**config.mk**
```make
export PLATFORM = ihp-sg13g2
export DESIGN_NAME = operand_collector
export DESIGN_NICKNAME = d
export VERILOG_FILES = /design/src/rtl/operand_collector_pkg.sv /design/src/rtl/operand_collector_byte_assembler.sv /design/src/rtl/operand_collector.sv
export SDC_FILE = /design/constraint.sdc
export NUM_CORES = 1
export LEC_CHECK = 0
export ABC_AREA = 1
export ABC_CLOCK_PERIOD_IN_PS = 2200
export CAP_MARGIN = 20
export CORE_MARGIN = 18
export CORE_UTILIZATION = 30
export DETAILED_ROUTE_END_ITERATION = 10
export DONT_BUFFER_PORTS = 1
export GPL_TIMING_DRIVEN = 0
export SETUP_SLACK_MARGIN = 0.15
export SYNTH_ARGS = -nofsm -noshare
export SYNTH_HDL_FRONTEND = slang
export SYNTH_SLANG_ARGS = --single-unit
```
**constraint.sdc**
```tcl
create_clock -name clock -period 2.2 [get_ports clock]
set_clock_uncertainty 0.1 [all_clocks]
set_input_delay 0.11 -clock clock [delete_from_list [all_inputs] [get_ports clock]]
set_output_delay 0.11 -clock clock [all_outputs]
set_load 0.01 [all_outputs]
```
**src/rtl/operand_collector_pkg.sv**
```systemverilog
// operand_collector_pkg
// Shared definitions for the operand collector: frame FSM state encoding
// and a ceiling-log2 helper used to size the index and timeout counters.
package operand_collector_pkg;

    // Frame position: collecting operand A, operand B, or the opcode byte.
    typedef enum logic [1:0] {
        ST_A  = 2'd0,
        ST_B  = 2'd1,
        ST_OP = 2'd2
    } state_t;

    // Ceiling log2; clog2(0) = clog2(1) = 0.
    function automatic int clog2(input int value);
        int v;
        int r;
        v = value - 1;
        r = 0;
        while (v > 0) begin
            r = r + 1;
            v = v >> 1;
        end
        return r;
    endfunction

endpackage

```
**src/rtl/operand_collector_byte_assembler.sv**
```systemverilog
// byte_assembler
// Builds one NB_DATA-wide little-endian word from a stream of NB_BYTE bytes.
// Ports:
//   clock, reset : rising-edge clock, async active-high reset
//   clear        : return the byte index to 0 (frame discarded)
//   wr, din      : byte strobe and byte; din lands in the slice at the index
//   word         : assembled word (slices written so far; older ones stale)
//   last         : the index points at the most significant slice
module byte_assembler
    import operand_collector_pkg::*;
#(
    parameter int NB_BYTE = 8,
    parameter int NB_DATA = 16
) (
    input  logic               clock,
    input  logic               reset,
    input  logic               clear,
    input  logic               wr,
    input  logic [NB_BYTE-1:0] din,
    output logic [NB_DATA-1:0] word,
    output logic               last
);

    localparam int BYTES = NB_DATA / NB_BYTE;
    localparam int IDX_W = (clog2(BYTES) < 1) ? 1 : clog2(BYTES);

    logic [IDX_W-1:0] r_idx;

    assign last = (r_idx == IDX_W'(BYTES - 1));

    always_ff @(posedge clock or posedge reset) begin
        if (reset) begin
            r_idx <= '0;
            word  <= '0;
        end else if (clear) begin
            r_idx <= '0;
        end else if (wr) begin
            word[r_idx*NB_BYTE +: NB_BYTE] <= din;
            r_idx <= last ? '0 : r_idx + IDX_W'(1);
        end
    end

endmodule

```
**src/rtl/operand_collector.sv**
```systemverilog
// operand_collector
// Byte-stream front end for the ALU: collects BYTES bytes of A, BYTES bytes
// of B and one opcode byte, then publishes all three at once with a
// one-cycle o_valid pulse. An inter-byte timeout drops partial frames so a
// lost byte cannot permanently misalign the stream.
// Ports:
//   clock, reset      : rising-edge clock, async active-high reset
//   din, wr           : received byte and its one-cycle strobe
//   o_a, o_b, o_op    : last complete frame (held until the next one)
//   o_valid           : one-cycle pulse, outputs just updated
//   o_busy            : a frame is partially received
//   o_timeout         : one-cycle pulse, partial frame discarded
module operand_collector
    import operand_collector_pkg::*;
#(
    parameter int NB_BYTE = 8,
    parameter int NB_DATA = 16,
    parameter int NB_OP   = 6,
    parameter int TIMEOUT = 50000
) (
    input  logic               clock,
    input  logic               reset,
    input  logic [NB_BYTE-1:0] din,
    input  logic               wr,
    output logic [NB_DATA-1:0] o_a,
    output logic [NB_DATA-1:0] o_b,
    output logic [NB_OP-1:0]   o_op,
    output logic               o_valid,
    output logic               o_busy,
    output logic               o_timeout
);

    localparam int CNT_W = (clog2(TIMEOUT + 1) < 1) ? 1 : clog2(TIMEOUT + 1);
    localparam logic [CNT_W-1:0] CNT_MAX = CNT_W'((TIMEOUT == 0) ? 0 : TIMEOUT - 1);

    generate
        if (NB_DATA % NB_BYTE != 0) begin : g_chk_data
            $error("operand_collector: NB_DATA must be a multiple of NB_BYTE");
        end
        if (NB_OP > NB_BYTE) begin : g_chk_op
            $error("operand_collector: NB_OP must not exceed NB_BYTE");
        end
    endgenerate

    state_t             r_state;
    logic               r_mid;      // ST_A with a nonzero byte index
    logic [CNT_W-1:0]   r_cnt;
    logic [NB_DATA-1:0] r_sh_a;
    logic [NB_DATA-1:0] w_word;
    logic [NB_DATA-1:0] w_full;
    logic               w_last;
    logic               w_expire;
    logic               w_asm_wr;

    // The op byte never goes into the shared assembler.
    assign w_asm_wr = wr && (r_state != ST_OP);
    assign o_busy   = (r_state != ST_A) || r_mid;
    // wr on the expiry cycle wins over the timeout.
    assign w_expire = (TIMEOUT != 0) && o_busy && !wr && (r_cnt == CNT_MAX);

    byte_assembler #(
        .NB_BYTE (NB_BYTE),
        .NB_DATA (NB_DATA)
    ) u_asm (
        .clock (clock),
        .reset (reset),
        .clear (w_expire),
        .wr    (w_asm_wr),
        .din   (din),
        .word  (w_word),
        .last  (w_last)
    );

    // The last A byte is being written on the same edge that latches shadow A,
    // so merge din into the top slice rather than waiting a cycle.
    generate
        if (NB_DATA == NB_BYTE) begin : g_full_one
            assign w_full = din;
        end else begin : g_full_multi
            assign w_full = {din, w_word[NB_DATA-NB_BYTE-1:0]};
        end
    endgenerate

    always_ff @(posedge clock or posedge reset) begin
        if (reset) begin
            r_state   <= ST_A;
            r_mid     <= 1'b0;
            r_cnt     <= '0;
            r_sh_a    <= '0;
            o_a       <= '0;
            o_b       <= '0;
            o_op      <= '0;
            o_valid   <= 1'b0;
            o_timeout <= 1'b0;
        end else begin
            o_valid   <= 1'b0;
            o_timeout <= 1'b0;

            if (w_expire) begin
                r_state   <= ST_A;
                r_mid     <= 1'b0;
                o_timeout <= 1'b1;
            end else if (wr) begin
                case (r_state)
                    ST_A: begin
                        if (w_last) begin
                            r_sh_a  <= w_full;
                            r_state <= ST_B;
                            r_mid   <= 1'b0;
                        end else begin
                            r_mid   <= 1'b1;
                        end
                    end
                    ST_B: begin
                        if (w_last) r_state <= ST_OP;
                    end
                    ST_OP: begin
                        o_a     <= r_sh_a;
                        o_b     <= w_word;
                        o_op    <= din[NB_OP-1:0];
                        o_valid <= 1'b1;
                        r_state <= ST_A;
                    end
                    default: r_state <= ST_A;
                endcase
            end

            if (TIMEOUT == 0 || wr || !o_busy || w_expire) r_cnt <= '0;
            else                                         r_cnt <= r_cnt + CNT_W'(1);
        end
    end

endmodule

```
==> results.toml, run 1 <==
[setup_path]
startpoint_type = "flip-flop"
crit_slowest_cell = "nor3_1"
crit_chain = "nor2_1, nand3_1, nor4_1, nand4_1, nor3_1, nor2_1, inv_1, buf_1, buf_1, nor3_1"
max_stage_delay_ns = 0.22
reg2reg_depth = 10
crit_required_ns = 2.26
arrival_ns = 1.72
crit_path_end_kind = "flip-flop"
rr_endpoint = "r_cnt[13]"
cp_max_fo = 8
timing.rr.start = "r_cnt[10]"
regToRegSetupSlack_ns = 0.54
worstSetupPathType = "reg -> reg"
cp-endpoint = "r_cnt[13]"
cp-startpoint = "r_cnt[10]"

[synthesis]
synth_comb_area_leader = "simple AND/OR/NAND/NOR gates"
synth.cell_area_um2 = 6690
synth_seq_cells = 92
synth-simple-area-share_pct = 14.3
synth.avg_cell_area_um2 = 19.8
synth_nets = 349
synth-xor-area-share_pct = 0
yosys_warnings = 1
muxShareOfSynthArea_pct = 6.51
synthCells = 338
synth_compound_area_share_pct = 7.21
yosysUniqueCellTypes = 19
seq_area_frac_synth_pct = 67.4

[job]
maxCapViolations = 0

[routing]
vias = 2531
drt-total-wl_mm = 12.4
wl_metal2_mm = 6.44
routedWlPerCell_um = 31.3
firstDrtPassIters = 4
wl_metal4_um = 86
first_iter_violations = 165
ant_nets = 0
viasPerCell = 6.41
route.metal3.wl_mm = 5.84
drcViolationCount = 0

[sta]
finalCritPeriodShare_pct = 75.5
slew_viol_final = 0
worst_slew_pin_slew_ns = 0.256
finalHoldViolCount = 0
slew_headroom_pct = 89.8
hold_ws_ns = 0.0451
fmax_ghz = 0.602
drv_fanout = 1
rsz0062_at_grt = "no"
setup_viol = 0
fin_crit_ns = 1.66

[power]
p_leak_nw = 935
max-vdd-ir-drop_mv = 20.5
power_mw = 5.70
p_per_area_nw_per_um2 = 730

[clock_tree]
htreeDepth = 4
cts_tree = "done"
clock_latency_ns = 0.30
clock-sinks = 92
numCtsBuffers = 17
path_clk_slew_ns = 0.03
clock-root-buffer = "buf_8"
cts_buffer_depth = 2

[placement]
hpwl_mm = 9.53
io_buffers = 0
place_congestion = 0.474

[grt]
grt_use_total_pct = 5.05
grt_first_pass_wirelength_mm = 19.0
grt_max_degree = 17
antenna_found_initial = 0
grt_pass1_vias = 2707
grt-ovfl-total = 0

[floorplan]
tap_cells = 0
start_util_pct = 30.5
die-area_um2 = 34400
num_rows = 39
ioPinCount = 52
fp.dieH_um = 185
core_um2 = 21900
die_w_um = 185

[layout]
drive_gt1_share_pct = 6.08
syn2layout_area_growth_pct = 16.6
nets = 404
diodes = 0

[run_status]
violations = "fanout limit"
status = "complete, but fails checks"

[min_path]
hold_class = "in -> reg"
## kinds of logic (layout without fill, tap and decap cells)
kind of cell	Yosys count	in the layout
AO/OA/AOI/OAI	53	53
multiplexers	24	24
flip-flops	92	92
buffers and inverters	53	110
AND/OR/NAND/NOR	116	116
## cell type report
class	count	area, um2
inverter	40	218
sequential	92	4510
clock inverter	4	21.8
timing repair buffer	36	343
fill	1347	14100
multi-input combinational	193	1870
clock buffer	17	749
buffer	13	94.3
## worst min-delay path by stage
stage	cells past startpoint	end	start
CTS	4	r_sh_a[13]	wr
floorplan	2	r_state[1]	wr
detailed placement	2	r_state[1]	wr
global placement	2	r_state[1]	wr
finish	4	r_sh_a[13]	wr
global route	4	r_sh_a[13]	wr
## through the flow
stage / setup WS, ns / utilization, % / cell area [um2] / instances / TNS (ns)
after floorplan: 0.194 / - / 6690 / 338 / 0
after global placement: -0.326 / 30.5 / 6690 / 338 / -28.64
after detailed placement: 0.536 / 31.4 / 6890 / 365 / 0
after CTS: 0.524 / 35.6 / 7810 / 395 / 0
after global routing: 0.337 / 35.6 / 7810 / 395 / 0
final: 0.539 / 35.6 / 7810 / 395 / 0
## where the power goes
group / internal, mW / switching (mW)
sequential: 3.12 / 0.331
combinational: 0.291 / 0.366
clock: 1.09 / 0.502
total: 4.50 / 1.20
## repair_timing
item | 4_1_cts | 5_1_grt
hold buffers | 9 | 0
gates resized for setup | 0 | 0
endpoints found under the hold margin | 34 | 0
setup buffers | 0 | 0
## Yosys cell counts, drive strengths merged
cell type  count  area [um2]
dfrbpq        92        4510
nand2         43         323
inv           40         218
nor2          37         269
o21ai         36         327
mux2          24         435
nor3          20         203
a21oi         16         145
buf           13        94.3
nand3          5        45.4
nand4          4        43.5
nand2b         2        18.1
nor2b          2        21.8
nor4           2        21.8
a22oi          1        10.8
and2           1        9.07
## sequential cells by signal (all words and copies together) (netlist names), 2 cells and up
register / flops
r_state: 2
u_asm.word: 16
r_sh_a: 16
o_a: 16
o_op: 6
r_cnt: 16
o_b: 16
## cell usage in the layout, fill, tap and decap left out, types with 9 or more instances in the layout
cell type,netlist,layout
a21oi_1,16,16
buf_1,13,40
buf_16,0,16
dfrbpq_1,92,92
dlygate4sd3_1,0,9
inv_1,40,44
mux2_1,24,24
nand2_1,40,40
nor2_1,37,37
nor3_1,17,17
o21ai_1,36,36
## per-layer routing
metal	vias up	track usage [%]	part of all wire [%]
Metal5	-	0	0
Metal4	0	0	0.70
Metal1	1294	-	-
Metal2	1215	12.1	52
Metal3	22	8.46	47
## critical path, delay by kind of cell, from the launching register on
kind | cells | cell delay, ns
AND/OR/NAND/NOR | 7 | 0.88
buffers and inverters | 3 | 0.38
flip-flops | 1 | 0.19
Note: power is estimated with default switching activity, not from simulation.
==> run 2, diff against run 1 <==
--- a/config.mk
+++ b/config.mk
@@ -6,7 +6,7 @@
 export NUM_CORES = 1
 export LEC_CHECK = 0
 export ABC_AREA = 1
-export ABC_CLOCK_PERIOD_IN_PS = 2200
+export ABC_CLOCK_PERIOD_IN_PS = 1600
 export CAP_MARGIN = 20
 export CORE_MARGIN = 18
 export CORE_UTILIZATION = 30
==> constraint.sdc (replaced) <==
create_clock -name clock -period 1.6 [get_ports clock]
set_clock_uncertainty 0.1 [all_clocks]
set_input_delay 0.08 -clock clock [delete_from_list [all_inputs] [get_ports clock]]
set_output_delay 0.08 -clock clock [all_outputs]
set_load 0.01 [all_outputs]
==> run 2 against run 1 <==
Highest routed layer unchanged; sequential share of layout area is 1.3 points lower; critical endpoint is now r_cnt[12]; setup slack lost 0.31 ns; sequential power grew 38%; cell area up 2.3%; largest power group unchanged; via count increased by 2.2%; clock power up 37%; power increased by 38%; combinational power is 41% higher; the flow still finishes with violations (fanout limit); register-to-register slack got worse by 0.31 ns; hold slack got worse by 0.036 ns; global-route usage hardly changed; critical path depth unchanged.
==> results.toml, run 2 (same netlist as run 1, synthesis figures left out) <==
[sta]
drv_fanout = 1
slew_viol_final = 0
finalCritPeriodShare_pct = 85.9
finalHoldViolCount = 0
worst_slew_pin_slew_ns = 0.243
setup_viol = 0
fin_crit_ns = 1.38
fmax_ghz = 0.727
rsz0062_at_grt = "no"
slew_headroom_pct = 90.3

[routing]
drt-total-wl_mm = 12.4
vias = 2587
first_iter_violations = 107
routedWlPerCell_um = 30.4
firstDrtPassIters = 4
viasPerCell = 6.31
drcViolationCount = 0
ant_nets = 0

[floorplan]
num_rows = 39
fp.dieH_um = 185
tap_cells = 0
core_um2 = 21900
ioPinCount = 52
die_w_um = 185
start_util_pct = 30.5
die-area_um2 = 34400

[grt]
grt_first_pass_wirelength_mm = 19.0
grt_pass1_vias = 2711
grt_max_degree = 17
grt_busiest_layer = "Metal2"
grt_use_total_pct = 5.01
grt_use_metal2_pct = 12.3
grt-ovfl-total = 0
use_metal4_pct = 0
antenna_found_initial = 0
use_metal3_pct = 8.14

[setup_path]
timing.rr.start = "r_cnt[7]"
regToRegSetupSlack_ns = 0.22
worstSetupPathType = "reg -> reg"
startpoint_type = "flip-flop"
reg2reg_depth = 10
arrival_ns = 1.44
crit_required_ns = 1.67
rr_endpoint = "r_cnt[12]"
cp_max_fo = 8
crit_path_end_kind = "flip-flop"

[layout]
final_cell_mix = "dfrbpq_1, buf_1, inv_1, nand2_1, o21ai_1"
nets = 419
nFillCells = 1347
multiInputGateArea_um2 = 1920
seqCellArea_um2 = 4510
final_core_util_pct = 36.4
layout_commonest_cell = "dfrbpq_1"
syn2layout_area_growth_pct = 19.3
drive_gt1_share_pct = 10.0
diodes = 0

[clock_tree]
cts_tree = "done"
htreeDepth = 4
clock-root-buffer = "buf_8"
cts_buffer_depth = 2
clock_latency_ns = 0.30
path_clk_slew_ns = 0.03
clock-sinks = 92
numCtsBuffers = 17

[min_path]
min_path_cells = 4
min_to = "r_mid"
hold_class = "in -> reg"
min-delay-start = "wr"

[placement]
place_congestion = 0.467
hpwl_mm = 9.53
io_buffers = 0

[job]
maxCapViolations = 0

[power]
p_per_area_nw_per_um2 = 985
p_leak_nw = 926
max-vdd-ir-drop_mv = 5.64
power_mw = 7.86

[run_status]
status = "complete, but fails checks"
violations = "fanout limit"
## run 2: critical path, cell delays in order (launching register included)
cell and delay (ns):
dfrbpq_1 0.19, inv_1 0.08, nand3_1 0.12, nor4_2 0.12, nand4_1 0.16, nor3_2 0.12
nor2_2 0.08, inv_2 0.05, buf_2 0.09, buf_4 0.11, nor3_1 0.04
## run 2: worst max path at each step
stage	startpoint	endpoint	slack (ns)	cells after the start
3_3_place_gp	r_cnt[0]	r_cnt[15]	-0.0003	9
5_1_grt	r_cnt[7]	r_cnt[12]	0.13	10
4_1_cts	r_state[0]	r_cnt[6]	0.11	9
6_report	r_cnt[7]	r_cnt[12]	0.22	10
3_5_place_dp	r_cnt[10]	r_cnt[6]	-0.07	10
2_1_floorplan	r_cnt[0]	r_cnt[15]	0.21	9
## run 2: where the power goes
part	total [mW]	internal, mW	switching, mW
logic	0.926	0.419	0.507
clock network	2.18	1.50	0.682
registers	4.75	4.29	0.460
total	7.86	6.21	1.65
## run 2: repair_timing
action / CTS / global route
hold buffers: 9 / 0
pin swaps: 6 / 9
endpoints found under the hold margin: 36 / 0
setup buffers: 9 / 7
gates resized for setup: 7 / 10
endpoints found under the setup margin: 28 / 14
## run 2: metrics by stage
| stage | setup WS [ns] | hold WS (ns) | std cells | setup TNS (ns) | instance area [um2] |
|---|---|---|---|---|---|
| after floorplan | 0.208 | 0.0895 | 338 | 0 | 6690 |
| after global placement | -0.000347 | 0.0970 | 338 | -0.000347 | 6690 |
| after detailed placement | -0.0664 | 0.106 | 364 | -0.494 | 6880 |
| after CTS | 0.110 | 0.000210 | 403 | 0 | 7890 |
| after global routing | 0.133 | 0.0246 | 410 | 0 | 7980 |
| final | 0.225 | 0.00878 | 410 | 0 | 7980 |
## run 2: cell type report
cell class | instances | area share, %
Buffer | 13 | 1.23
Clock inverter | 4 | 0.273
Clock buffer | 17 | 9.39
Sequential cell | 92 | 56.5
Inverter | 40 | 2.77
Multi-Input combinational cell | 193 | 24.1
Timing Repair Buffer | 51 | 5.80
## run 2: routing by layer
metal / share of wire, % / routed length [um] / vias to the layer above
Metal5: 0 / 0 / -
Metal3: 45 / 5620 / 39
Metal2: 53 / 6560 / 1219
Metal4: 2.1 / 262 / 0
Metal1: - / - / 1329
==> run 3, diff against run 2 <==
--- a/config.mk
+++ b/config.mk
@@ -5,7 +5,6 @@
 export SDC_FILE = /design/constraint.sdc
 export NUM_CORES = 1
 export LEC_CHECK = 0
-export ABC_AREA = 1
 export ABC_CLOCK_PERIOD_IN_PS = 1600
 export CAP_MARGIN = 20
 export CORE_MARGIN = 18
==> run 3 against run 2 <==
The flow still finishes with violations (fanout limit); hold slack improved by 0.0030 ns; critical path depth fell by 3; combinational power rose by 17%; global-route usage fell by 0.42 points; setup slack got worse by 0.013 ns; fmax fell by 0.93%; sequential power rose by 4%; synthesized cell count fell by 21%; wire length fell by 10%; cell area fell by 1.2%; count of clock-buffer cells in the layout did not move; first-iteration DRC count rose by 1.9%; highest routed layer unchanged.
==> results.toml, run 3 <==
[run_status]
status = "complete, but fails checks"
violations = "fanout limit"

[sta]
fin_crit_ns = 1.39
fmax_ghz = 0.720
worst_slew_pin_slew_ns = 0.453
setup_viol = 0
finalHoldViolCount = 0
hold_ws_ns = 0.0118
rsz0062_at_grt = "no"
finalCritPeriodShare_pct = 86.7
setup_slack_ns = 0.212
setup_tns_ns = 0
slew_viol_final = 0
slew_headroom_pct = 81.9
drv_fanout = 1

[layout]
nets = 332
layout_commonest_cell = "dfrbpq_1"
final_core_util_pct = 35.7
drive_gt1_share_pct = 9.60
diodes = 0
syn2layout_area_growth_pct = 16.7
final_cell_mix = "dfrbpq_1, mux2_1, buf_1, nor2_1, buf_16"

[floorplan]
core_um2 = 22100
die-area_um2 = 34600
start_util_pct = 30.6
num_rows = 39
tap_cells = 0
ioPinCount = 52
die_w_um = 186
fp.dieH_um = 186

[clock_tree]
clock-sinks = 92
cts_buffer_depth = 2
htreeDepth = 4
clock-root-buffer = "buf_8"
path_clk_slew_ns = 0.03
numCtsBuffers = 17
cts_tree = "done"
clock_latency_ns = 0.29

[synthesis]
synth_ff_type = "dfrbpq_1"
synth_common_cells = "dfrbpq_1, mux2_1, nor2_1"
synth_nets = 277
seq_area_frac_synth_pct = 66.7
yosysMostFrequentCell = "dfrbpq_1"
synth_area_leaders = "dfrbpq_1, mux2_1, nor2_1, xnor2_1, nand2_1"
yosys_warnings = 1
yosys.area.top_type = "dfrbpq_1"
synth_top_area_share_pct = 66.7
synth.cell_area_um2 = 6760
synthCells = 266
synth_seq_cells = 92
yosysUniqueCellTypes = 26
synth.avg_cell_area_um2 = 25.4

[power]
p_per_area_nw_per_um2 = 1040
p_leak_nw = 948
power_mw = 8.22
max-vdd-ir-drop_mv = 9.51

[routing]
vias = 2124
first_iter_violations = 109
drt-total-wl_mm = 11.2
drcViolationCount = 0
viasPerCell = 6.58
routedWlPerCell_um = 34.5
ant_nets = 0
firstDrtPassIters = 4

[setup_path]
timing.rr.start = "r_state[1]"
cp_max_fo = 8
crit_required_ns = 1.68
reg2reg_depth = 7
startpoint_type = "flip-flop"
rr_endpoint = "o_a[4]"
crit_path_end_kind = "flip-flop"
regToRegSetupSlack_ns = 0.21
arrival_ns = 1.47
worstSetupPathType = "reg -> reg"

[min_path]
hold_class = "in -> async"

[job]
maxCapViolations = 0

[grt]
grt-ovfl-total = 0
grt_use_total_pct = 4.59
grt_pass1_vias = 2392
antenna_found_initial = 0
grt_max_degree = 17
grt_first_pass_wirelength_mm = 17.5

[placement]
place_congestion = 0.444
place_ws_ns = -0.0264
io_buffers = 0
hpwl_mm = 8.20
run 3: final cells by class:
cell class | instances | area (um2)
clock buffers | 17 | 749
fillers | 1318 | 14200
flip-flops and latches | 92 | 4510
repair buffers | 36 | 356
multi-input cells | 155 | 2110
inverters | 10 | 56.2
plain buffers | 9 | 85.3
clock inverters | 4 | 21.8
run 3: what timing repair did:
action                     4_1_cts  5_1_grt
setup endpoints to repair       23       15
cloned                           0        0
hold buffers                     9        0
resized for setup                4        1
setup buffers                    0        4
pin swaps                        0        2
hold endpoints to repair        44        0
run 3: power by group:
group	internal (mW)	switching, mW
Clock	1.50	0.701
Combinational	0.698	0.385
Sequential	4.42	0.516
run 3: kinds of logic (layout without fill, tap and decap cells):
group / Yosys count / after routing / synth area share [%]
AOI/OAI and AO/OA: 8 / 8 / 1.07
buffers and inverters: 19 / 76 / 2.07
and+or+nand+nor: 62 / 62 / 8.14
muxes: 70 / 70 / 18.8
xor gates and xnor gates: 15 / 15 / 3.22
DFF: 92 / 92 / 66.7
run 3: per-layer routing:
metal | vias up | GRT usage, % | part of all wire (%) | wire (um)
Metal5 | - | 0 | 0 | 0
Metal4 | 0 | 0 | 0.99 | 110
Metal3 | 24 | 7.38 | 46 | 5100
Metal2 | 995 | 11.4 | 53 | 5940
Metal1 | 1105 | - | - | -
run 3: worst max path at each step:
| stage | depth (start not counted) | slack [ns] | start | end |
|---|---|---|---|---|
| floorplan | 1 | 0.41 | reset | o_a[0] |
| CTS | 7 | 0.16 | r_state[1] | o_a[4] |
| global placement | 1 | 0.09 | reset | o_a[0] |
| finish | 7 | 0.21 | r_state[1] | o_a[4] |
| detailed placement | 7 | -0.03 | r_state[1] | o_a[4] |
| global route | 7 | 0.13 | r_state[1] | o_a[1] |
run 3: metrics by stage:
stage                     std cells  cell area, um2
after floorplan                 266            6760
after global placement          266            6760
after detailed placement        289            6930
after CTS                       319            7850
after global routing            323            7890
final                           323            7890
run 3: critical path: stages, from the launching register on:
cell      delay (ns)
dfrbpq_1        0.23
nor2b_2         0.18
nand2_1         0.12
buf_2           0.13
buf_4           0.12
buf_4           0.10
buf_2           0.14
mux2_1          0.15
